The PDK used here is ASAP7 with modified .lib files: the timing, capacitance and power values were changed, while the .lef, .gds and wire RC files are unchanged. All results below are for the modified .lib, and differ from what the original PDK gives.

## src/rtl/mext_pkg.sv

```systemverilog
// Shared RV32M execute-stage types: multiply control encoding and issue FSM states.
package mext_pkg;

    typedef logic [1:0] mul_ctl_t;

    localparam mul_ctl_t MULCTL_MUL    = 2'b00;
    localparam mul_ctl_t MULCTL_MULH   = 2'b01;
    localparam mul_ctl_t MULCTL_MULHSU = 2'b10;
    localparam mul_ctl_t MULCTL_MULHU  = 2'b11;

    localparam int FUNCT3_DIV_BIT = 2;

    typedef enum logic [2:0] {
        S_IDLE,
        S_ISSUE,
        S_WAIT,
        S_DONE,
        S_DRAIN
    } mul_issue_state_t;

endpackage

```

## src/rtl/mul_rcache.sv

```systemverilog
// One-entry multiply result cache, tagged by control and both operands.
module mul_rcache
    import mext_pkg::*;
(
    input  logic        clk,
    input  logic        rst,
    input  logic        lookup,
    input  logic [1:0]  lookup_ctl,
    input  logic [31:0] lookup_a,
    input  logic [31:0] lookup_b,
    output logic        hit,
    output logic [31:0] hit_data,
    input  logic        fill,
    input  logic [1:0]  fill_ctl,
    input  logic [31:0] fill_a,
    input  logic [31:0] fill_b,
    input  logic [31:0] fill_data,
    input  logic        invalidate
);

    logic        vld;
    mul_ctl_t    tag_ctl;
    logic [31:0] tag_a;
    logic [31:0] tag_b;
    logic [31:0] data;

    always_ff @(posedge clk or posedge rst) begin
        if (rst) begin
            vld     <= 1'b0;
            tag_ctl <= MULCTL_MUL;
            tag_a   <= '0;
            tag_b   <= '0;
            data    <= '0;
        end else if (invalidate) begin
            vld <= 1'b0;
        end else if (fill) begin
            vld     <= 1'b1;
            tag_ctl <= fill_ctl;
            tag_a   <= fill_a;
            tag_b   <= fill_b;
            data    <= fill_data;
        end
    end

    assign hit      = lookup && vld && (tag_ctl == lookup_ctl) &&
                      (tag_a == lookup_a) && (tag_b == lookup_b);
    assign hit_data = data;

endmodule

```

## src/rtl/mul_issue.sv

```systemverilog
// Issue/retire controller in front of the multiply unit: strobes mu, waits for
// its result (with timeout), and retires through a one-cycle writeback pulse.
module mul_issue
    import mext_pkg::*;
#(
    parameter int TIMEOUT = 64
) (
    input  logic        clk,
    input  logic        rst,
    input  logic        req,
    input  logic [2:0]  funct3,
    input  logic [31:0] rs1,
    input  logic [31:0] rs2,
    input  logic [4:0]  rd,
    input  logic        flush,
    output logic        ready,
    output logic        busy,
    output logic        mu_strb,
    output logic [31:0] mu_a,
    output logic [31:0] mu_b,
    output logic [1:0]  mu_ctl,
    input  logic [31:0] mu_res,
    input  logic        mu_valid,
    output logic        wb_valid,
    output logic [4:0]  wb_rd,
    output logic [31:0] wb_data,
    output logic        wb_err
);

    localparam int CW = $clog2(TIMEOUT + 1);

    mul_issue_state_t state, state_nxt;
    logic [CW-1:0]    cnt;
    logic [4:0]       op_rd;
    logic             accept;
    logic             rd_zero;
    logic             hit;
    logic [31:0]      hit_data;
    logic             tmo;
    logic             fill;
    logic             inval;

    assign accept  = (state == S_IDLE) && req && !funct3[FUNCT3_DIV_BIT] && !flush;
    assign rd_zero = (rd == 5'd0);
    assign tmo     = (cnt == CW'(TIMEOUT - 1));
    assign fill    = (state == S_WAIT) && mu_valid && !flush;
    assign inval   = (state == S_WAIT) && !mu_valid && !flush && tmo;

    assign ready    = (state == S_IDLE);
    assign busy     = (req && !ready) || (state != S_IDLE);
    assign mu_strb  = (state == S_ISSUE);
    assign wb_valid = (state == S_DONE) && !flush;

    mul_rcache u_rcache (
        .clk        (clk),
        .rst        (rst),
        .lookup     (accept && !rd_zero),
        .lookup_ctl (funct3[1:0]),
        .lookup_a   (rs1),
        .lookup_b   (rs2),
        .hit        (hit),
        .hit_data   (hit_data),
        .fill       (fill),
        .fill_ctl   (mu_ctl),
        .fill_a     (mu_a),
        .fill_b     (mu_b),
        .fill_data  (mu_res),
        .invalidate (inval)
    );

    always_ff @(posedge clk or posedge rst) begin
        if (rst) state <= S_IDLE;
        else     state <= state_nxt;
    end

    always_comb begin
        state_nxt = state;
        case (state)
            S_IDLE:  if (accept) state_nxt = (rd_zero || hit) ? S_DONE : S_ISSUE;
            S_ISSUE: state_nxt = flush ? S_DRAIN : S_WAIT;
            S_WAIT: begin
                // A result arriving together with flush is simply dropped.
                if (flush)              state_nxt = mu_valid ? S_IDLE : S_DRAIN;
                else if (mu_valid || tmo) state_nxt = S_DONE;
            end
            S_DONE:  state_nxt = S_IDLE;
            S_DRAIN: if (mu_valid || tmo) state_nxt = S_IDLE;
            default: state_nxt = S_IDLE;
        endcase
    end

    always_ff @(posedge clk or posedge rst) begin
        if (rst) begin
            mu_a    <= '0;
            mu_b    <= '0;
            mu_ctl  <= '0;
            op_rd   <= '0;
            cnt     <= '0;
            wb_rd   <= '0;
            wb_data <= '0;
            wb_err  <= 1'b0;
        end else begin
            if (accept) begin
                mu_a   <= rs1;
                mu_b   <= rs2;
                mu_ctl <= funct3[1:0];
                op_rd  <= rd;
            end
            if (state == S_ISSUE || (state_nxt == S_DRAIN && state != S_DRAIN))
                cnt <= '0;
            else if (state == S_WAIT || state == S_DRAIN)
                cnt <= cnt + CW'(1);
            // Writeback registers load only on entry to DONE so they hold between retires.
            if (state_nxt == S_DONE && state != S_DONE) begin
                if (state == S_IDLE) begin
                    wb_rd   <= rd;
                    wb_data <= rd_zero ? 32'd0 : hit_data;
                    wb_err  <= 1'b0;
                end else begin
                    wb_rd   <= op_rd;
                    wb_data <= mu_valid ? mu_res : 32'd0;
                    wb_err  <= !mu_valid;
                end
            end
        end
    end

endmodule

```

## config.mk

```make
export PLATFORM = asap7
export DESIGN_NAME = mul_issue
export DESIGN_NICKNAME = d
export VERILOG_FILES = /design/src/rtl/mext_pkg.sv /design/src/rtl/mul_rcache.sv /design/src/rtl/mul_issue.sv
export SDC_FILE = /design/constraint.sdc
export NUM_CORES = 1
export LEC_CHECK = 0
export BC_NLDM_LIB_FILES = /design/modified/asap7sc7p5t_AO_RVT_FF_nldm_211120.lib /design/modified/asap7sc7p5t_INVBUF_RVT_FF_nldm_220122.lib /design/modified/asap7sc7p5t_OA_RVT_FF_nldm_211120.lib /design/modified/asap7sc7p5t_SIMPLE_RVT_FF_nldm_211120.lib /design/modified/asap7sc7p5t_SEQ_RVT_FF_nldm_220123.lib
export BUFFER_PORTS_ARGS = -buffer_cell BUFx4_ASAP7_75t_R
export CORE_MARGIN = 1.5
export CORE_UTILIZATION = 45
export CORNER = BC
export DETAILED_ROUTE_END_ITERATION = 7
export GPL_TIMING_DRIVEN = 0
export HOLD_SLACK_MARGIN = 15.0
export PLACE_DENSITY = 0.72
export RECOVER_POWER = 100
export SLEW_MARGIN = 5
export SYNTH_ARGS = -nofsm -noshare
export SYNTH_HDL_FRONTEND = slang
export SYNTH_HIERARCHICAL = 1
export SYNTH_MINIMUM_KEEP_SIZE = 0
export SYNTH_SLANG_ARGS = --single-unit
export TNS_END_PERCENT = 100
```

## constraint.sdc

```tcl
# times in ps, capacitances in fF
create_clock -name clk -period 370 [get_ports clk]
set_clock_uncertainty 15 [all_clocks]
set_input_delay 0 -clock clk [delete_from_list [all_inputs] [get_ports clk]]
set_output_delay 0 -clock clk [all_outputs]
set_load 5 [all_outputs]
```

## asap7_excerpts/config.mk

```make
# Excerpt of asap7/config.mk
# A value set with ?= is a default, which the design's own settings replace.
export DONT_USE_CELLS          = *x1p*_ASAP7* *xp*_ASAP7*
export DONT_USE_CELLS          += SDF* ICG*
export PLACE_DENSITY ?= 0.60
export MIN_ROUTING_LAYER       ?= M2
export MIN_CLK_ROUTING_LAYER   ?= M4
export MAX_ROUTING_LAYER       ?= M7
```

## asap7_excerpts/tech.lef

```lef
# Excerpt of asap7/lef/asap7_tech_1x_201209.lef
LAYER M2
  TYPE ROUTING ;
  DIRECTION HORIZONTAL ;
  WIDTH 0.018 ;
  PITCH 0.045 0.036 ;
END M2
LAYER M3
  TYPE ROUTING ;
  DIRECTION VERTICAL ;
  PITCH 0.036 ;
  WIDTH 0.018 ;
END M3
LAYER M4
  TYPE ROUTING ;
  DIRECTION HORIZONTAL ;
  PITCH 0.048 ;
  WIDTH 0.024 ;
END M4
LAYER M5
  TYPE ROUTING ;
  DIRECTION VERTICAL ;
  PITCH 0.048 ;
  WIDTH 0.024 ;
END M5
LAYER M6
  TYPE ROUTING ;
  DIRECTION HORIZONTAL ;
  PITCH 0.064 ;
  WIDTH 0.032 ;
END M6
LAYER M7
  TYPE ROUTING ;
  DIRECTION VERTICAL ;
  PITCH 0.064 ;
  WIDTH 0.032 ;
  TYPE ROUTING ;
  DIRECTION VERTICAL ;
END M7
# Excerpt of asap7/lef/asap7sc7p5t_28_R_1x_220121a.lef
SITE asap7sc7p5t
  CLASS CORE ;
  SIZE 0.054 BY 0.270 ;
END asap7sc7p5t
```

## asap7_excerpts/setRC.tcl

```tcl
# Excerpt of asap7/setRC.tcl
# kohm/um and fF/um, for estimates until the routed wires are extracted.
set_layer_rc -layer M2 -resistance 4.62311E-02 -capacitance 1.84542E-01
set_layer_rc -layer M3 -resistance 3.63251E-02 -capacitance 1.53955E-01
set_layer_rc -layer M4 -resistance 2.03083E-02 -capacitance 1.89434E-01
set_layer_rc -layer M5 -resistance 1.93005E-02 -capacitance 1.71593E-01
set_layer_rc -layer M6 -resistance 1.18619E-02 -capacitance 1.76146E-01
set_layer_rc -layer M7 -resistance 1.25311E-02 -capacitance 1.47030E-01
set_wire_rc -signal -resistance 3.23151E-02 -capacitance 1.73323E-01
set_wire_rc -clock -resistance 5.13971E-02 -capacitance 1.44549E-01
```

## asap7_excerpts/modified/cells.lib

```liberty
/* modified .lib: these are not the original PDK's values */
/* Excerpt of the modified library that the flow read. It holds, for a selection of cell families,
   the type with the most instances after synthesis of the first run. It also covers part of the
   worst setup path after synthesis of the first run. Delay tables are given for some arcs of that
   path, cut to the rows and columns near its slews and loads. Where several tables fit an arc's
   edges, the slowest sets its delay; tables that set no delay on this path are left out. Further
   tables are examples, with their first few index points only. Units and nominal conditions, the
   same in each file, are given once. Other cells, attributes and tables are omitted. */
/* /design/modified/asap7sc7p5t_AO_RVT_FF_nldm_211120.lib (modified) */
library (asap7sc7p5t_AO_RVT_FF_nldm_211120) {
  delay_model : table_lookup;
  capacitive_load_unit (1,ff);
  leakage_power_unit : "1pW";
  time_unit : "1ps";
  voltage_unit : "1V";
  input_threshold_pct_fall : 50;
  input_threshold_pct_rise : 50;
  nom_voltage : 0.77;
  output_threshold_pct_fall : 50;
  output_threshold_pct_rise : 50;
  slew_lower_threshold_pct_fall : 10;
  slew_lower_threshold_pct_rise : 10;
  slew_upper_threshold_pct_fall : 90;
  slew_upper_threshold_pct_rise : 90;
  lu_table_template (delay_template_7x7_x1) {
    variable_1 : input_net_transition;
    variable_2 : total_output_net_capacitance;
  }
  cell (AO21x1_ASAP7_75t_R) {
    area : 0.08748;
    leakage_power () {
      value : 50.0292;
    }
    pin (Y) {
      direction : output;
      function : "(A1 * A2) + (B)";
      max_capacitance : 46.08;
    }
    pin (A1) {
      direction : input;
      capacitance : 0.403005;
    }
    pin (A2) {
      direction : input;
      capacitance : 0.412212;
    }
    pin (B) {
      direction : input;
      capacitance : 0.412401;
    }
  }
  cell (AOI21x1_ASAP7_75t_R) {
    area : 0.11664;
    pin (Y) {
      direction : output;
      function : "(!A1 * !B) + (!A2 * !B)";
      max_capacitance : 23.04;
      timing () {
        related_pin : "A2";
        timing_sense : negative_unate;
        timing_type : combinational;
        cell_rise (delay_template_7x7_x1) {
          index_1 ("10, 20, 40");
          index_2 ("0.36, 0.72, 1.44");
          values ( \
            "7.68789, 8.68771, 10.5562", \
            "9.30098, 10.4787, 12.6374", \
            "11.6359, 13.055, 15.6703" \
          );
        }
      }
    }
    pin (A1) {
      direction : input;
      capacitance : 0.805863;
    }
    pin (A2) {
      direction : input;
      capacitance : 0.70835;
    }
    pin (B) {
      direction : input;
      capacitance : 0.807053;
    }
  }
}
/* /design/modified/asap7sc7p5t_INVBUF_RVT_FF_nldm_220122.lib (modified) */
library (asap7sc7p5t_INVBUF_RVT_FF_nldm_211120) {
  lu_table_template (delay_template_7x7_x1) {
    variable_1 : input_net_transition;
    variable_2 : total_output_net_capacitance;
  }
  cell (BUFx2_ASAP7_75t_R) {
    area : 0.0729;
    leakage_power () {
      value : 53.0569;
    }
    pin (Y) {
      direction : output;
      function : "A";
      max_capacitance : 92.16;
    }
    pin (A) {
      direction : input;
      capacitance : 0.490486;
    }
  }
  cell (BUFx4f_ASAP7_75t_R) {
    area : 0.11664;
    pin (Y) {
      direction : output;
      function : "A";
      max_capacitance : 184.32;
      timing () {
        related_pin : "A";
        timing_sense : positive_unate;
        timing_type : combinational;
        cell_rise (delay_template_7x7_x1) {
          index_1 ("10, 20");
          index_2 ("5.76, 11.52");
          values ( \
            "15.8476, 19.8798", \
            "18.4387, 22.4532" \
          );
        }
      }
    }
    pin (A) {
      direction : input;
      capacitance : 0.926457;
    }
  }
  cell (INVx1_ASAP7_75t_R) {
    area : 0.04374;
    leakage_power () {
      value : 33.2685;
    }
    pin (Y) {
      direction : output;
      function : "!A";
      max_capacitance : 46.08;
      timing () {
        related_pin : "A";
        timing_sense : negative_unate;
        timing_type : combinational;
        cell_rise (delay_template_7x7_x1) {
          index_1 ("20, 40");
          index_2 ("2.88, 5.76, 11.52");
          values ( \
            "10.2876, 15.1539, 24.7755", \
            "13.722, 19.5895, 29.3636" \
          );
        }
      }
    }
    pin (A) {
      direction : input;
      capacitance : 0.499113;
    }
  }
}
/* /design/modified/asap7sc7p5t_OA_RVT_FF_nldm_211120.lib (modified) */
library (asap7sc7p5t_OA_RVT_FF_nldm_211120) {
  lu_table_template (delay_template_7x7_x1) {
    variable_1 : input_net_transition;
    variable_2 : total_output_net_capacitance;
  }
  power_lut_template (power_template_7x7_x1) {
    variable_1 : input_transition_time;
    variable_2 : total_output_net_capacitance;
  }
  cell (OA211x2_ASAP7_75t_R) {
    area : 0.11664;
    pin (Y) {
      direction : output;
      function : "(A1 * B * C) + (A2 * B * C)";
      max_capacitance : 92.16;
      timing () {
        related_pin : "B";
        timing_sense : positive_unate;
        timing_type : combinational;
        when : "(A1 * !A2 * C)";
        cell_rise (delay_template_7x7_x1) {
          index_1 ("10, 20, 40");
          index_2 ("1.44, 2.88, 5.76");
          values ( \
            "25.6257, 29.1305, 34.9607", \
            "28.2306, 31.736, 37.5612", \
            "32.3062, 35.8415, 41.7436" \
          );
        }
      }
    }
    pin (A1) {
      direction : input;
      capacitance : 0.476226;
    }
    pin (A2) {
      direction : input;
      capacitance : 0.501969;
    }
    pin (B) {
      direction : input;
      capacitance : 0.384575;
    }
    pin (C) {
      direction : input;
      capacitance : 0.39359;
    }
  }
  cell (OA21x2_ASAP7_75t_R) {
    area : 0.10206;
    leakage_power () {
      value : 69.8519;
    }
    pin (Y) {
      direction : output;
      function : "(A1 * B) + (A2 * B)";
      max_capacitance : 92.16;
      internal_power () {
        related_pin : "B";
        when : "(!A1 * A2)";
        rise_power (power_template_7x7_x1) {
          index_1 ("5, 10");
          index_2 ("1.44, 2.88, 5.76");
          values ( \
            "0.15477, 0.161932, 0.169914", \
            "0.150564, 0.157251, 0.165657" \
          );
        }
      }
    }
    pin (A1) {
      direction : input;
      capacitance : 0.544154;
    }
    pin (A2) {
      direction : input;
      capacitance : 0.570671;
    }
    pin (B) {
      direction : input;
      capacitance : 0.559962;
    }
  }
}
/* /design/modified/asap7sc7p5t_SIMPLE_RVT_FF_nldm_211120.lib (modified) */
library (asap7sc7p5t_SIMPLE_RVT_FF_nldm_250407) {
  lu_table_template (delay_template_7x7) {
    variable_1 : input_net_transition;
    variable_2 : total_output_net_capacitance;
  }
  power_lut_template (power_template_7x7) {
    variable_1 : input_transition_time;
    variable_2 : total_output_net_capacitance;
  }
  cell (AND3x1_ASAP7_75t_R) {
    area : 0.08748;
    cell_leakage_power : 76.7339;
    leakage_power () {
      value : 76.7339;
    }
    pin (Y) {
      direction : output;
      function : "(A * B * C)";
      max_capacitance : 46.08;
    }
    pin (A) {
      direction : input;
      capacitance : 0.54879;
    }
    pin (B) {
      direction : input;
      capacitance : 0.514455;
    }
    pin (C) {
      direction : input;
      capacitance : 0.54215;
    }
  }
  cell (AND5x1_ASAP7_75t_R) {
    area : 0.11664;
    pin (Y) {
      direction : output;
      function : "(A * B * C * D * E)";
      max_capacitance : 368.64;
      timing () {
        related_pin : "D";
        timing_sense : positive_unate;
        timing_type : combinational;
        cell_rise (delay_template_7x7) {
          index_1 ("20, 40");
          index_2 ("5.76, 11.52, 23.04");
          values ( \
            "47.257, 63.9655, 95.9753", \
            "49.4823, 66.2474, 98.2624" \
          );
        }
      }
    }
    pin (A) {
      direction : input;
      capacitance : 0.475256;
    }
    pin (B) {
      direction : input;
      capacitance : 0.437673;
    }
    pin (C) {
      direction : input;
      capacitance : 0.436486;
    }
    pin (D) {
      direction : input;
      capacitance : 0.436215;
    }
    pin (E) {
      direction : input;
      capacitance : 0.47074;
    }
  }
  cell (NAND2x1_ASAP7_75t_R) {
    area : 0.08748;
    cell_leakage_power : 41.623;
    leakage_power () {
      value : 41.623;
    }
    pin (Y) {
      direction : output;
      function : "(!A) + (!B)";
      max_capacitance : 46.08;
      internal_power () {
        related_pin : "B";
        rise_power (power_template_7x7) {
          index_1 ("5, 10");
          index_2 ("0.72, 1.44, 2.88");
          values ( \
            "0.173525, 0.189719, 0.204536", \
            "0.158265, 0.172315, 0.188657" \
          );
        }
      }
    }
    pin (A) {
      direction : input;
      capacitance : 1.02503;
    }
    pin (B) {
      direction : input;
      capacitance : 1.02652;
    }
  }
  cell (NAND3x2_ASAP7_75t_R) {
    area : 0.2916;
    pin (Y) {
      direction : output;
      function : "(!A) + (!B) + (!C)";
      max_capacitance : 92.16;
      timing () {
        related_pin : "A";
        timing_sense : negative_unate;
        timing_type : combinational;
        cell_fall (delay_template_7x7) {
          index_1 ("10, 20");
          index_2 ("2.88, 5.76, 11.52, 23.04");
          values ( \
            "10.0666, 13.5633, 20.4049, 33.9374", \
            "12.2563, 16.6511, 23.8426, 37.4133" \
          );
        }
      }
    }
    pin (A) {
      direction : input;
      capacitance : 2.74654;
    }
    pin (B) {
      direction : input;
      capacitance : 2.67989;
    }
    pin (C) {
      direction : input;
      capacitance : 2.48644;
    }
  }
  cell (NOR2x1_ASAP7_75t_R) {
    area : 0.08748;
    cell_leakage_power : 47.2491;
    leakage_power () {
      value : 47.2491;
    }
    pin (Y) {
      direction : output;
      function : "(!A * !B)";
      max_capacitance : 46.08;
      timing () {
        related_pin : "A";
        timing_sense : negative_unate;
        timing_type : combinational;
        cell_rise (delay_template_7x7) {
          index_1 ("5, 10, 20");
          index_2 ("0.72, 1.44, 2.88");
          values ( \
            "4.73646, 6.05516, 8.63438", \
            "5.58723, 6.94802, 9.54015", \
            "6.68329, 8.30574, 11.186" \
          );
        }
      }
    }
    pin (A) {
      direction : input;
      capacitance : 0.926024;
    }
    pin (B) {
      direction : input;
      capacitance : 0.938561;
    }
  }
  cell (OR4x1_ASAP7_75t_R) {
    area : 0.10206;
    cell_leakage_power : 66.2414;
    leakage_power () {
      value : 66.2414;
    }
    pin (Y) {
      direction : output;
      function : "(A) + (B) + (C) + (D)";
      max_capacitance : 46.08;
      timing () {
        related_pin : "A";
        timing_sense : positive_unate;
        timing_type : combinational;
        cell_rise (delay_template_7x7) {
          index_1 ("5, 10, 20");
          index_2 ("0.72, 1.44, 2.88");
          values ( \
            "11.7808, 14.2133, 18.7751", \
            "13.4641, 15.8995, 20.4746", \
            "15.7845, 18.2684, 22.8825" \
          );
        }
      }
    }
    pin (A) {
      direction : input;
      capacitance : 0.512405;
    }
    pin (B) {
      direction : input;
      capacitance : 0.478643;
    }
    pin (C) {
      direction : input;
      capacitance : 0.477621;
    }
    pin (D) {
      direction : input;
      capacitance : 0.491746;
    }
  }
  cell (TIEHIx1_ASAP7_75t_R) {
    area : 0.04374;
    cell_leakage_power : 0.570798;
    leakage_power () {
      value : 0.570798;
    }
    pin (H) {
      direction : output;
      function : "1";
    }
  }
  cell (XOR2x2_ASAP7_75t_R) {
    area : 0.16038;
    cell_leakage_power : 93.0548;
    leakage_power () {
      value : 93.0548;
    }
    pin (Y) {
      direction : output;
      function : "(A * !B) + (!A * B)";
      max_capacitance : 92.16;
      timing () {
        related_pin : "A";
        timing_sense : non_unate;
        timing_type : combinational;
        cell_rise (delay_template_7x7) {
          index_1 ("5, 10, 20");
          index_2 ("1.44, 2.88, 5.76");
          values ( \
            "19.9503, 22.183, 25.9839", \
            "21.2175, 23.4539, 27.254", \
            "23.4215, 25.6597, 29.4622" \
          );
        }
      }
    }
    pin (A) {
      direction : input;
      capacitance : 0.776744;
    }
    pin (B) {
      direction : input;
      capacitance : 0.843757;
    }
  }
}
/* /design/modified/asap7sc7p5t_SEQ_RVT_FF_nldm_220123.lib (modified) */
library (asap7sc7p5t_SEQ_RVT_FF_nldm_220123) {
  lu_table_template (delay_template_7x7) {
    variable_1 : input_net_transition;
    variable_2 : total_output_net_capacitance;
  }
  power_lut_template (passive_power_template_7x1) {
    variable_1 : input_transition_time;
  }
  cell (DFFASRHQNx1_ASAP7_75t_R) {
    area : 0.37908;
    leakage_power () {
      value : 163.977;
    }
    pin (QN) {
      direction : output;
      function : "IQN";
      max_capacitance : 46.08;
      timing () {
        related_pin : "CLK";
        timing_sense : non_unate;
        timing_type : rising_edge;
        cell_rise (delay_template_7x7) {
          index_1 ("5, 10, 20");
          index_2 ("0.72, 1.44, 2.88");
          values ( \
            "34.7273, 38.0473, 43.5271", \
            "36.1515, 39.4809, 44.9634", \
            "38.6968, 42.0266, 47.5086" \
          );
        }
      }
    }
    pin (CLK) {
      direction : input;
      capacitance : 0.503152;
      internal_power () {
        when : "(!D * !RESETN * !SETN * !QN)";
        rise_power (passive_power_template_7x1) {
          index_1 ("5, 10");
          values ( \
            "0.270945, 0.267025" \
          );
        }
      }
    }
    pin (D) {
      direction : input;
      capacitance : 0.623429;
    }
    pin (RESETN) {
      direction : input;
      capacitance : 0.802909;
    }
    pin (SETN) {
      direction : input;
      capacitance : 1.16446;
    }
    ff (IQN,IQNN) {
      clear : "!SETN";
      clocked_on : "CLK";
      next_state : "!D";
      preset : "!RESETN";
    }
  }
}
```

The following results are with the modified .lib, not the original.
== Yosys cells after proc, flatten, opt, wreduce, memory -nomap -nowiden ==
Cells that the tools add are included.

* Register bits after elaboration: 218

* Add/sub/neg operators: 1
* Equality and inequality tests: 12
* Muxes and demuxes: 17
* Bitwise operators: 1
* Reduce and logical (&&, ||, !) cells: 33

{| class="wikitable"
|+ Operators with widths
! operator !! count
|-
| 2-to-1 mux 32 bit || 3
|-
| equality test 32 bit || 2
|-
| 2-to-1 mux 3 bit || 6
|-
| logical AND 1 bit || 17
|-
| 2-to-1 mux 7 bit || 2
|-
| case mux 3 bit (4 select lines) || 1
|-
| equality test 3 x 2 -> 1 bit, second input constant || 3
|-
| adder 7 x 1 -> 7 bit, second input constant || 1
|-
| equality test 7 x 6 -> 1 bit, second input constant || 1
|-
| equality test 3 bit, second input constant || 2
|-
| zero test 1 bit || 5
|-
| zero test 5 bit || 1
|-
| logical OR 1 bit || 5
|-
| 2-to-1 mux 5 bit || 1
|-
| nonzero test 2 bit || 2
|-
| equality test 3 x 1 -> 1 bit, second input constant || 1
|-
| zero test 3 bit || 1
|-
| 2-to-1 mux 1 bit || 3
|-
| inequality test 3 x 2 -> 1 bit, second input constant || 1
|-
| inequality test 3 bit, second input constant || 1
|-
| nonzero test 3 bit || 1
|-
| equality test 2 bit || 1
|-
| 2-to-1 mux 2 bit || 1
|-
| AND reduction 2 bit || 1
|-
| NOT 1 bit || 1
|}

== Logic depth before layout (Yosys ltp) ==
Gate-level depths: netlist of the first run.

* Word-level depth: 17
* Depth in mapped cells: 15

== Cells and area by module ==
Netlist of the first run, hierarchy kept.

{| class="wikitable"
|+ Modules (own cells, without submodules)
! module !! times used !! cells an instance !! area an instance (um^2) !! seq. area each (um^2)
|-
| mul_issue || 1 || 589 || 86.095 || 45.111
|-
| mul_rcache || 1 || 467 || 72.667 || 37.529
|}

== Worst setup path after synthesis of the first run ==
OpenSTA, ideal clock, no wires.

* Path type: reg2reg
* Start point: register state[2]
* End point: register wb_data[0]
* Arrival: 294.1 ps
* Required time: 340.9 ps
* Slack: 46.8 ps
* Stages on the path, launching flop included: 16
* Path buffers: 3
* Cells stage by stage: DFFASRHQNx1 -> BUFx4f -> NAND3x2 -> INVx1 -> AND5x1 -> OA211x2 -> AND4x1 -> AND4x1 -> AND4x2 -> INVx1 -> AND2x2 -> OAI21x1 -> NAND2x1 -> BUFx3 -> BUFx3 -> AOI21x1

* Word-level cells in the longest chain between the ends: 15
* Elaborated cells between the ends (all ways): 23

{| class="wikitable"
|+ RTL lines
! what !! line !! source
|-
| from (decl) || mul_issue.sv:32 || <nowiki>mul_issue_state_t state, state_nxt;</nowiki>
|-
| from (signal assigned) || mul_issue.sv:73 || <nowiki>else state <= state_nxt;</nowiki>
|-
| zero test 3 bit || -- ||
|-
| named net ready || mul_issue.sv:16 || <nowiki>output logic ready,</nowiki>
|-
| logical AND 1 bit (3 in series) || mul_issue.sv:43 || <nowiki>assign accept = (state == S_IDLE) && req && !funct3[FUNCT3_DIV_BIT] && !flush;</nowiki>
|-
| logical AND 1 bit || mul_issue.sv:57 || <nowiki>.lookup (accept && !rd_zero),</nowiki>
|-
| logical AND 1 bit (3 in series) || mul_rcache.sv:45 || <nowiki>assign hit = lookup && vld && (tag_ctl == lookup_ctl) &&</nowiki>
|-
| logical AND 1 bit || mul_rcache.sv:46 || <nowiki>(tag_a == lookup_a) && (tag_b == lookup_b);</nowiki>
|-
| named net hit || mul_issue.sv:37 || <nowiki>logic hit;</nowiki>
|-
| logical OR 1 bit || mul_issue.sv:79 || <nowiki>S_IDLE: if (accept) state_nxt = (rd_zero || hit) ? S_DONE : S_ISSUE;</nowiki>
|-
| 2-to-1 mux 2 bit || mul_issue.sv:79 ||
|-
| 2-to-1 mux 3 bit || mul_issue.sv:79 ||
|-
| case mux 3 bit (4 select lines) || mul_issue.sv:78 || <nowiki>case (state)</nowiki>
|-
| equality test 3 x 2 -> 1 bit || mul_issue.sv:114 || <nowiki>if (state_nxt == S_DONE && state != S_DONE) begin</nowiki>
|-
| logical AND 1 bit || mul_issue.sv:114 ||
|-
| to (signal assigned) || mul_issue.sv:117 || <nowiki>wb_data <= rd_zero ? 32'd0 : hit_data;</nowiki>
|-
| to (signal assigned) || mul_issue.sv:121 || <nowiki>wb_data <= mu_valid ? mu_res : 32'd0;</nowiki>
|-
| to (decl) || mul_issue.sv:26 || <nowiki>output logic [31:0] wb_data,</nowiki>
|}

The timed path passes the listed nets, and every way through them passes these cells.
A chain may end at the register's enable or synchronous reset.

== Worst setup path after layout of the first run ==
* Start point: register state[1]
* End point: register wb_data[12]

* Word-level cells in the longest chain between the ends: 15
* Elaborated cells between the ends (all ways): 23

{| class="wikitable"
|+ RTL lines
! what !! line
|-
| zero test 3 bit || mul_issue.sv:43
|-
| logical AND 1 bit (3 in series) || mul_issue.sv:43
|-
| logical AND 1 bit || mul_issue.sv:57
|-
| logical AND 1 bit (3 in series) || mul_rcache.sv:45
|-
| logical AND 1 bit || mul_rcache.sv:46
|-
| named net hit || mul_issue.sv:37
|-
| logical OR 1 bit || mul_issue.sv:79
|-
| 2-to-1 mux 2 bit || mul_issue.sv:79
|-
| 2-to-1 mux 3 bit || mul_issue.sv:79
|-
| case mux 3 bit (4 select lines) || mul_issue.sv:78
|-
| named net state_nxt[1] || mul_issue.sv:32
|-
| equality test 3 x 2 -> 1 bit || mul_issue.sv:114
|-
| logical AND 1 bit || mul_issue.sv:114
|}

The timed path passes the listed nets, and every way through them passes these cells.

== Use of the excerpt's cells after synthesis of the first run ==
{| class="wikitable"
|+ Instances and area
! library cell !! count !! area of all instances (um^2)
|-
| DFFASRHQNx1 || 218 || 82.639
|-
| OA21x2 || 188 || 19.187
|-
| NAND2x1 || 165 || 14.434
|-
| INVx1 || 154 || 6.736
|-
| BUFx2 || 51 || 3.718
|-
| AO21x1 || 41 || 3.587
|-
| AND3x1 || 37 || 3.237
|-
| AOI21x1 || 30 || 3.499
|-
| XOR2x2 || 23 || 3.689
|-
| OA211x2 || 10 || 1.166
|-
| OR4x1 || 8 || 0.816
|-
| NOR2x1 || 8 || 0.700
|-
| AND5x1 || 4 || 0.467
|-
| BUFx4f || 3 || 0.350
|-
| TIEHIx1 || 2 || 0.087
|-
| NAND3x2 || 1 || 0.292
|-
| types not in the excerpt (20) || 113 || 14.157
|-
| total || 1056 || 158.762
|}

== Slew, load and delay along the worst setup path after synthesis of the first run ==
OpenSTA, ideal clock, no wires.

* Path type: reg2reg
* Clock arrival at the launching flip-flop: 0.0 ps

{| class="wikitable"
|+ Arcs
! library cell !! pins !! transitions !! input transition (ps) !! load (fF) !! cell delay (ps) !! output arrival (ps)
|-
| DFFASRHQNx1 || CLK->QN || rise->rise || 0.0 || 0.93 || 34.3 || 34.3
|-
| BUFx4f || A->Y || rise->rise || 14.0 || 6.72 || 17.5 || 51.8
|-
| NAND3x2 || A->Y || rise->fall || 13.0 || 6.07 || 14.9 || 66.7
|-
| INVx1 || A->Y || fall->rise || 23.2 || 5.91 || 16.1 || 82.8
|-
| AND5x1 || D->Y || rise->rise || 24.7 || 0.38 || 32.2 || 115.0
|-
| OA211x2 || B->Y || rise->rise || 11.1 || 0.52 || 23.6 || 138.6
|-
| AND4x1 || B->Y || rise->rise || 9.2 || 0.52 || 21.3 || 159.9
|-
| AND4x1 || B->Y || rise->rise || 9.6 || 0.51 || 21.4 || 181.3
|-
| AND4x2 || C->Y || rise->rise || 9.6 || 0.50 || 25.8 || 207.1
|-
| INVx1 || A->Y || rise->fall || 9.3 || 0.47 || 3.2 || 210.3
|-
| AND2x2 || A->Y || fall->fall || 3.4 || 0.95 || 14.1 || 224.4
|-
| OAI21x1 || A2->Y || fall->rise || 6.5 || 2.10 || 14.1 || 238.6
|-
| NAND2x1 || B->Y || rise->fall || 24.2 || 0.88 || 9.9 || 248.5
|-
| BUFx3 || A->Y || fall->fall || 12.9 || 4.44 || 17.4 || 265.9
|-
| BUFx3 || A->Y || fall->fall || 10.5 || 7.08 || 19.0 || 284.9
|-
| AOI21x1 || A2->Y || fall->rise || 14.6 || 0.62 || 9.2 || 294.1
|}

* Arrival: 294.1 ps
* Required time: 340.9 ps
* Slack: 46.8 ps

The following results are with the modified .lib, not the original.
==> results.py, run 1 <==
metrics = {
    "synth": {
        "ys.flop_type": "DFFASRHQNx1",
        "post_synth_inst_count": 1056,
        "seq_area_frac_synth_pct": 52.05,
        "synth-async-reset-ratio_pct": 100.0,
        "yosysWarningCount": 33,
        "yosys_top_cell_area_share_pct": 52.05,
        "synthTopCellsByArea": "DFFASRHQNx1, OA21x2, NAND2x1, INVx1, AOI22x1",
        "mappedNetlistArea_um2": 158.8,
        "synth.largest_area_cell": "DFFASRHQNx1",
        "ys_types": 36,
        "ys_seq_elements": 218,
        "syn_avg_cell_area_um2": 0.1503,
    },
    "cts": {
        "cts_tree": "done",
        "cts_htree_levels": 1,
        "clock_sink_count": 218,
        "clock_tree.root_cell": "BUFx4",
        "cts-root-to-sink-buffers": 3,
        "cts-buffers-inserted": 29,
        "worst_skew_pair.late_latency_ps": 70,
        "clk_transition_reported_paths_ps": 11,
    },
    "power_and_ir_drop": {
        "worst_ir_drop_vdd_mv": 3.311,
        "p_per_area_nw_per_um2": 13930,
        "cellLeakagePower_nw": 94.45,
    },
    "timing": {
        "least_setup_slack_across_all_paths_after_layout_ps": 9.189,
        "post-route-min-period_ps": 360.8,
        "fin_setup_tns_ps": 0,
        "count_of_final_max_slew_check_failures": 0,
        "timing.max_slew.rel_slack_pct": 30.02,
        "worst_hold_slack_ps": -23.46,
        "tightest_pin_transition_ps": 223.9,
        "achievable-frequency_mhz": 2772,
        "rsz0062_at_grt": "false",
        "hold_viol_final": 8,
        "setup_violations": 0,
        "period_share_pct": 97.52,
    },
    "placement": {
        "hpwl_um": 3213,
        "dp_cells": 1629,
        "numPortBuffers": 216,
        "pre_cts_setup_slack_ps": 15.78,
        "gp_congestion": 0.5784,
    },
    "run": {
        "max_cap_viol_count": 1,
    },
    "layout": {
        "layout.nets": 2376,
        "antenna_cells_inserted": 0,
        "finalCoreUtilization_pct": 72.82,
        "layoutNonFillerInstCount": 2416,
        "drive_gt1_share_pct": 57.51,
        "area.growth.synth_to_final_pct": 60.12,
    },
    "die": {
        "starting_density_of_the_core_pct": 45.48,
        "core_area_um2": 349.1,
        "fp.dieArea_um2": 474.5,
        "design.portCount": 217,
        "die_width_um": 21.78,
        "fp.dieH_um": 21.78,
        "fp-row-count": 69,
    },
    "setup_path": {
        "crit_fanout": 10,
        "cp.arrival_ps": 410,
        "launching_element_type_of_the_critical_path": "register",
        "path_class": "register to register",
        "critical_path.max_stage_delay_ps": 39,
        "setup.worst_path.end_class": "register",
        "timing.critical_path.slowest_stage_cell": "DFFASRHQNx1",
        "worst_ep_required_time_ps": 420,
        "crit_path_cell_trace": "BUFx6f -> NAND3x2 -> INVx1 -> AND5x1 -> OA211x2 -> AND4x1 -> AND4x1 -> AND4x2 -> INVx1 -> AND2x2 -> OAI21x1 -> BUFx2 -> BUFx3 -> BUFx6f -> AND3x1 -> AOI21x1",
    },
    "route": {
        "route.m4.wl_um": 798,
        "drcViolationCount": 0,
        "m3_wirelength_um": 2808,
        "via_count": 15890,
        "detail_route.wirelength.m2_um": 1596,
        "detail-route-antenna-nets": 0,
        "highest_layer": "M5",
        "drt-wirelength-per-cell_um": 2.226,
        "dr.first_iter.drc_count": 335,
        "wl_um": 5377,
        "vias_per_cell": 6.577,
        "drt_pass1_iterations": 4,
    },
    "run_status": {
        "status": "complete, but fails checks",
        "violations_in_the_final_reports": "negative hold slack, max-capacitance violations",
    },
    "global_route": {
        "grt_pass1_vias": 12440,
        "globalRouteOverflowTotal": 0,
        "grt_use_total_pct": 11.39,
        "grt_max_degree": 57,
        "grt_first_pass_wirelength_um": 6940,
    },
    "hold_path": {
        "hold_path.class": "primary input to register",
    },
}
## worst max-delay path, delay by kind of cell, from the launching register on
family          cells  cell delay (ps)
simple gates        7              160
buf+inv             6               82
flops               1               39
compound gates      3               54
## area by class of cell
cell class	instances	area [um2]
Inverter	154	6.751
Buffer	69	5.468
Sequential cell	218	82.64
Clock buffer	29	4.855
Timing Repair Buffer	964	76.63
Clock inverter	13	0.6124
Tie cell	218	9.535
Tap cell	138	4.024
Fill cell	1463	94.89
Multi-Input combinational cell	613	63.69
## repair_timing
item	CTS	global route
setup buffers	0	5
setup endpoints to repair	0	3
hold endpoints to repair	374	156
gates resized for setup	0	1
hold buffers	337	403
## cell families (layout without fill, tap and decap cells)
group	Yosys count	in the layout	synth area share, %
AND/OR/NAND/NOR	255	255	14.57
buffers and inverters	223	1229	7.778
flip-flops	218	218	52.05
other	2	218	0.05510
AO/OA/AOI/OAI	331	331	22.82
XOR/XNOR	27	27	2.728
## per-stage QoR
step / power [mW] / area, um2 / hold WS, ps
CTS: 3.418 / 225.3 / -46.01
floorplan: 2.426 / 168.2 / -6.286
finish: 3.541 / 254.2 / -23.46
global route: 3.655 / 254.2 / -26.14
detailed placement: 2.795 / 195.3 / -0.06633
global placement: 2.783 / 194.3 / 11.14
## report_power, final
group | switching [mW] | internal, mW | leakage, nW
clock network | 0.311 | 0.183 | 2.82
registers | 0.239 | 1.13 | 22.9
logic | 0.938 | 0.735 | 68.7
total | 1.49 | 2.05 | 94.4
## state kept, by name (all words and copies together) (netlist names)
signal	count
wb_rd	5
u_rcache/tag_ctl	2
wb_data	32
u_rcache/tag_a	32
mu_ctl	2
state	3
u_rcache/hit_data	32
mu_a	32
cnt	7
mu_b	32
op_rd	5
wb_err	1
u_rcache/vld	1
u_rcache/tag_b	32
## synth_stat cells (11+ instances only)
| cell | instances |
|---|---|
| INVx1 | 154 |
| OA21x2 | 188 |
| AND4x1 | 11 |
| BUFx3 | 11 |
| DFFASRHQNx1 | 218 |
| NAND2x1 | 165 |
| BUFx2 | 51 |
| AOI22x1 | 34 |
| AND3x1 | 37 |
| XOR2x2 | 23 |
| AO21x1 | 41 |
| AOI21x1 | 30 |
## worst paths after layout
kind | from | end | slack [ps] | cells past startpoint
max in group asynchronous | rst | u_rcache/tag_a[13] | 139 | 10
worst min-delay path | mu_res[31] | wb_data[31] | -23 | 6
worst min register to register | wb_data[18] | wb_data[18] | 20 | 1
min in group asynchronous | rst | wb_data[25] | 25 | 11
worst max-delay path | state[1] | wb_data[12] | 9 | 16
worst max register to register | state[1] | wb_data[12] | 9 | 16
## metal layers
metal / GRT usage (%) / vias to the layer above
M6: 0 / 0
M2: 24.97 / 8555
M5: 2.011 / 0
M3: 24.24 / 1483
M7: 0 / -
M1: - / 5665
M4: 4.191 / 186
## cell usage in the layout (no fill, tap or decap), types with 2 or more instances in the layout
master / count
OA22x2: 4
OAI22x1: 4
OA211x2: 10
BUFx6f: 3
OA21x2: 188
OR2x2: 2
AO32x1: 2
AND4x1: 11
AOI21x1: 30
BUFx4f: 3
OAI21x1: 5
INVx1: 164
NOR2x1: 8
BUFx2: 801
DFFASRHQNx1: 218
NAND2x1: 165
XOR2x2: 23
OR5x1: 3
AND3x1: 37
TIEHIx1: 218
BUFx3: 10
AND5x1: 4
AOI22x1: 34
AO21x1: 41
AO22x1: 10
AND2x2: 9
OR4x1: 8
BUFx8: 26
BUFx4: 219
XNOR2x2: 4
INVx2: 2
OR3x1: 4
Power figures use the tool's default switching activity.
==> run 2: changes to the inputs <==
==> constraint.sdc (replaced) <==
# times in ps, capacitances in fF
create_clock -name clk -period 419 [get_ports clk]
set_clock_uncertainty 15 [all_clocks]
set_input_delay 0 -clock clk [delete_from_list [all_inputs] [get_ports clk]]
set_output_delay 0 -clock clk [all_outputs]
set_load 5 [all_outputs]
The following results are with the modified .lib, not the original.
==> run 2 against run 1 <==
Net effect:
- the run still ends with negative hold slack, max-capacitance violations unresolved
- critical endpoint is now wb_data[23]
- critical path depth grew 2
- critical path type unchanged
- register-to-register slack gained 7 ps
- die area is the same
- combinational power shrank 11%
- clock-buffer cell count is the same
- fmax shrank 10%
- via count grew 0.54%
- first-iteration DRC count grew 6.0%
- sequential power shrank 12%
- non-clock buffer count shrank 3
- worst hold slack gained 0.33 ps
==> results.py, run 2 (same netlist as run 1, synthesis figures left out) <==
metrics = {
    "run_status": {
        "status": "complete, but fails checks",
        "violations_in_the_final_reports": "negative hold slack, max-capacitance violations",
    },
    "layout": {
        "drive_gt1_share_pct": 57.45,
        "area.growth.synth_to_final_pct": 59.86,
        "layoutNonFillerInstCount": 2413,
        "finalCoreUtilization_pct": 72.70,
        "final_cell_mix": "BUFx2, BUFx4, DFFASRHQNx1, TIEHIx1, OA21x2",
        "finalInstanceArea_um2": 253.8,
        "final_common_cell": "BUFx2",
        "num-fill-cells": 1468,
        "antenna_cells_inserted": 0,
        "layout.nets": 2373,
    },
    "timing": {
        "rsz0062_at_grt": "false",
        "worst_hold_slack_ps": -23.14,
        "least_setup_slack_across_all_paths_after_layout_ps": 16.10,
        "fin_setup_tns_ps": 0,
        "achievable-frequency_mhz": 2482,
        "post-route-min-period_ps": 402.9,
        "timing.max_slew.rel_slack_pct": 30.04,
        "hold_viol_final": 9,
        "tightest_pin_transition_ps": 223.9,
        "count_of_final_max_slew_check_failures": 0,
        "period_share_pct": 96.16,
        "setup_violations": 0,
    },
    "cts": {
        "worst_skew_pair.late_latency_ps": 71,
        "clk_transition_reported_paths_ps": 11,
        "cts-buffers-inserted": 29,
        "cts_tree": "done",
        "post-cts-setup-buffers": 0,
        "cts-root-to-sink-buffers": 3,
        "clock_tree.root_cell": "BUFx4",
        "clock_sink_count": 218,
        "cts_htree_levels": 1,
    },
    "placement": {
        "hpwl_um": 3213,
        "pre_cts_setup_slack_ps": 64.78,
        "gp_congestion": 0.5784,
        "dp_cells": 1629,
        "post_place_cell_area_um2": 195.3,
        "numPortBuffers": 216,
    },
    "global_route": {
        "grt_max_degree": 57,
        "m2_usage_pct": 24.92,
        "global_route.peak_usage_layer": "M2",
        "globalRouteOverflowTotal": 0,
        "grt_util_m4_pct": 4.191,
        "m3_usage_pct": 24.28,
        "grt_use_total_pct": 11.38,
        "grt_pass1_vias": 12460,
        "grt_first_pass_wirelength_um": 6942,
    },
    "setup_path": {
        "rr_startpoint": "state[1]",
        "path_class": "register to register",
        "worst_r2r_endpoint": "wb_data[23]",
        "crit_fanout": 10,
        "reg2regPathDepth": 18,
        "timing.reg2reg.setup_slack_ps": 16,
        "launching_element_type_of_the_critical_path": "register",
        "cp-endpoint": "wb_data[23]",
        "setup.worst_path.end_class": "register",
        "critPathLaunch": "state[1]",
        "cp.arrival_ps": 454,
        "worst_ep_required_time_ps": 470,
    },
    "route": {
        "via_count": 15980,
        "wl_um": 5506,
        "dr.first_iter.drc_count": 355,
        "detail-route-antenna-nets": 0,
        "route.m4.wl_um": 824,
        "vias_per_cell": 6.620,
        "drcViolationCount": 0,
        "m3_wirelength_um": 2875,
        "drt-wirelength-per-cell_um": 2.282,
        "detail_route.wirelength.m2_um": 1610,
        "drt_pass1_iterations": 4,
    },
    "die": {
        "fp-row-count": 69,
        "fp.dieArea_um2": 474.5,
        "core_area_um2": 349.1,
        "fp.dieH_um": 21.78,
        "die_width_um": 21.78,
        "starting_density_of_the_core_pct": 45.48,
        "design.portCount": 217,
    },
    "power_and_ir_drop": {
        "p_per_area_nw_per_um2": 12360,
        "total_power_mw": 3.136,
        "worst_ir_drop_vdd_mv": 3.473,
        "cellLeakagePower_nw": 94.02,
    },
    "run": {
        "max_cap_viol_count": 1,
    },
    "hold_path": {
        "hold_path.class": "primary input to register",
        "worstHoldStart": "mu_res[31]",
    },
}
[run 2: cell count changes in the layout (fill, tap and decap cells not counted)]
| cell | before | now |
|---|---|---|
| BUFx2 | 801 | 805 |
| BUFx3 | 10 | 5 |
| BUFx4f | 3 | 2 |
| BUFx6f | 3 | 2 |
[run 2: report_power, final]
| part | internal, mW | switching (mW) | total, mW |
|---|---|---|---|
| clock | 0.162 | 0.277 | 0.439 |
| combinational | 0.650 | 0.833 | 1.48 |
| sequential | 1.00 | 0.212 | 1.21 |
| total | 1.81 | 1.32 | 3.14 |
[run 2: cell type report]
cell class / count / area [um2] / share of cell area [%]
flip-flops and latches: 218 / 82.64 / 32.56
multi-input cells: 613 / 63.69 / 25.09
repair buffers: 961 / 76.36 / 30.09
plain buffers: 69 / 5.336 / 2.103
clock buffers: 29 / 4.855 / 1.913
tie cells: 218 / 9.535 / 3.757
inverters: 154 / 6.751 / 2.660
clock inverters: 13 / 0.6124 / 0.2413
well taps: 138 / 4.024 / 1.586
[run 2: timing repair]
item                                    in CTS  in global routing
endpoints found under the hold margin      374                154
gates resized for setup                      0                  0
hold buffers                               339                403
endpoints found under the setup margin       0                  0
[run 2: worst min-delay path by stage]
stage / endpoint / slack, ps / cells past startpoint
2_1_floorplan: u_rcache/hit_data[22] / -6 / 1
3_3_place_gp: u_rcache/hit_data[22] / 11 / 2
3_5_place_dp: wb_data[24] / -0.07 / 2
4_1_cts: wb_data[4] / -46 / 3
5_1_grt: mu_a[6] / -26 / 5
6_report: wb_data[31] / -23 / 6
[run 2: worst max-delay path, stage by stage (launching register included)]
cell         delay (ps)
DFFASRHQNx1          36
BUFx2                24
NAND3x2              20
INVx1                 9
AND5x1               35
OA211x2              29
AND4x1               25
AND4x1               23
AND4x2               29
INVx1                 5
AND2x2               15
OAI21x1              14
BUFx2                19
BUFx3                18
BUFx4f               19
AND3x1               23
BUFx2                15
AOI21x1               5
BUFx2                14
[run 2: metal layers]
layer	up-vias	share of wire, %
M7	-	0
M1	5659	-
M5	0	3.5
M2	8546	29
M6	0	0
M3	1569	52
M4	201	15
==> run 3: changes to the inputs <==
--- a/config.mk
+++ b/config.mk
@@ -11,10 +11,10 @@
 export CORE_UTILIZATION = 45
 export CORNER = BC
 export DETAILED_ROUTE_END_ITERATION = 7
-export GPL_TIMING_DRIVEN = 0
 export HOLD_SLACK_MARGIN = 15.0
 export PLACE_DENSITY = 0.72
 export RECOVER_POWER = 100
+export REMOVE_ABC_BUFFERS = 1
 export SLEW_MARGIN = 5
 export SYNTH_ARGS = -nofsm -noshare
 export SYNTH_HDL_FRONTEND = slang
The following results are with the modified .lib, not the original.
==> run 3 against run 2 <==
Net effect:
- the run ends with negative hold slack, max-capacitance violations, max-slew violations unresolved
- register-to-register slack better by 9.6 ps
- total power down 0.43%
- global-route usage down 1.3 points
- design area down 2.0%
- clock power up 4.6%
- critical endpoint is now wb_data[15]
- combinational power about the same
- sequential share of layout area up 0.66 points
- worst hold slack worse by 2.6 ps
==> results.py, run 3 (same netlist as run 1, synthesis figures left out) <==
metrics = {
    "power_and_ir_drop": {
        "power.clock.fraction_pct": 14.7,
        "swShare_pct": 41.96,
        "internal_power_mw": 1.813,
        "p_per_area_nw_per_um2": 12550,
        "netSwitchingPower_mw": 1.310,
        "worst_ir_drop_vdd_mv": 3.093,
        "total_power_mw": 3.123,
        "sequential_fraction_of_design_power_pct": 38.8,
        "cellLeakagePower_nw": 91.13,
        "share_comb_of_total_power_pct": 46.5,
    },
    "timing": {
        "rsz0062_at_grt": "false",
        "hold_viol_final": 17,
        "setup_violations": 0,
        "timing.max_slew.rel_slack_pct": -28.21,
        "tightest_pin_transition_ps": 410.3,
        "period_share_pct": 93.86,
        "post-route-min-period_ps": 393.3,
        "least_setup_slack_across_all_paths_after_layout_ps": 25.72,
        "worst_hold_slack_ps": -25.73,
        "count_of_final_max_slew_check_failures": 82,
        "achievable-frequency_mhz": 2543,
    },
    "cts": {
        "clock_sink_count": 218,
        "cts.repair.resized": 0,
        "cts_tree": "done",
        "cts-buffers-inserted": 29,
        "cts-root-to-sink-buffers": 3,
        "clk_transition_reported_paths_ps": 11,
        "worst_skew_pair.late_latency_ps": 72,
        "clock_tree.root_cell": "BUFx4",
        "cts_htree_levels": 1,
    },
    "layout": {
        "finalInstanceArea_um2": 248.8,
        "drive_gt1_share_pct": 56.25,
        "area_used_by_multi_input_combinational_logic_um2": 63.69,
        "antenna_cells_inserted": 0,
        "finalCoreUtilization_pct": 71.26,
        "num-fill-cells": 1481,
        "final_cell_mix": "BUFx2, BUFx4, DFFASRHQNx1, TIEHIx1, OA21x2",
        "final_common_cell": "BUFx2",
        "layout.nets": 2295,
        "area.growth.synth_to_final_pct": 56.69,
        "layout.area.seq_um2": 82.64,
    },
    "placement": {
        "numPortBuffers": 216,
        "pre_cts_setup_slack_ps": 77.18,
        "gp_congestion": 0.5675,
        "hpwl_um": 2632,
        "post_place_cell_area_um2": 190.1,
    },
    "route": {
        "via_count": 15040,
        "drcViolationCount": 0,
        "dr.first_iter.drc_count": 278,
        "drt-wirelength-per-cell_um": 2.055,
        "route.m4.wl_um": 561,
        "wl_um": 4820,
        "m3_wirelength_um": 2520,
        "detail_route.wirelength.m2_um": 1517,
        "vias_per_cell": 6.413,
        "drt_pass1_iterations": 6,
        "detail-route-antenna-nets": 0,
    },
    "setup_path": {
        "worst_ep_required_time_ps": 460,
        "setup.worst_path.end_class": "register",
        "cp.arrival_ps": 434,
        "path_class": "register to register",
        "crit_fanout": 38,
        "launching_element_type_of_the_critical_path": "register",
        "reg2regPathDepth": 16,
    },
    "die": {
        "starting_density_of_the_core_pct": 45.48,
        "design.portCount": 217,
        "fp-row-count": 69,
        "fp.dieH_um": 21.78,
        "die_width_um": 21.78,
        "core_area_um2": 349.1,
        "fp.dieArea_um2": 474.5,
    },
    "hold_path": {
        "hold_path.class": "primary input to register",
        "hold_path_depth": 5,
    },
    "run_status": {
        "violations_in_the_final_reports": "negative hold slack, max-capacitance violations, max-slew violations",
        "status": "complete, but fails checks",
    },
    "global_route": {
        "grt_use_total_pct": 10.04,
        "grt_pass1_vias": 12060,
        "globalRouteOverflowTotal": 0,
        "grt_first_pass_wirelength_um": 6332,
        "grt_max_degree": 89,
    },
    "run": {
        "max_cap_viol_count": 1,
    },
}
[run 3: cell count changes in the layout (fill, tap and decap cells not counted), sizes merged]
| cell | previous run | this run |
|---|---|---|
| BUF | 1059 | 981 |
| INV | 167 | 178 |
[run 3: worst paths after layout]
| check | start | endpoint | slack (ps) |
|---|---|---|---|
| min in group asynchronous | rst | wb_data[26] | 20 |
| worst min-delay path | rs2[13] | mu_b[13] | -26 |
| worst max register to register | state[1] | wb_data[15] | 26 |
| worst min register to register | wb_data[12] | wb_data[12] | 20 |
| worst max-delay path | state[1] | wb_data[15] | 26 |
| max in group asynchronous | rst | mu_b[14] | 163 |
[run 3: per-layer routing]
layer  vias to the layer above  track usage [%]
M1                        5514                -
M2                        8105            23.00
M3                        1200            20.53
M4                         223            2.520
M5                           2            3.007
M6                           0                0
M7                           -                0
[run 3: layout make-up]
cell class / count / area share, %
Sequential cell: 218 / 33.22
Timing Repair Buffer: 952 / 30.52
Multi-Input combinational cell: 613 / 25.60
Tie cell: 218 / 3.833
Inverter: 154 / 2.714
Clock buffer: 29 / 1.952
Tap cell: 138 / 1.618
Clock inverter: 24 / 0.5451
[run 3: power by group through the flow]
stage	Clock (mW)	Combinational (mW)	Sequential [mW]
after floorplan	0	0.956	1.19
after global placement	0	1.22	1.21
after detailed placement	0	1.23	1.21
final	0.459	1.45	1.21
after global routing	0.485	1.52	1.23
after CTS	0.459	1.36	1.20
[run 3: worst max-delay path, stage by stage, from the launching register on]
cell and delay (ps):
DFFASRHQNx1 61, NAND3x2 12, INVx1 7, AND5x1 31
OA211x2 24, AND4x1 22, AND4x1 22, AND4x2 26
INVx1 4, AND2x2 15, OAI21x1 10, BUFx2 15
NAND2x1 6, BUFx2 13, BUFx2 42, AOI21x1 19
BUFx2 16
[run 3: per-stage QoR]
stage | TNS (ps) | hold slack (ps) | instances
6_report | 0 | -25.73 | 2346
5_1_grt | 0 | -29.62 | 2346
4_1_cts | 0 | -51.78 | 1952
3_5_place_dp | 0 | 11.57 | 1569
3_3_place_gp | 0 | 11.44 | 1569
2_1_floorplan | -37284 | -6.286 | 1203
[run 3: repair_timing]
item / in CTS / in global routing
setup buffers: 0 / 0
hold buffers: 330 / 393
endpoints found under the hold margin: 330 / 314
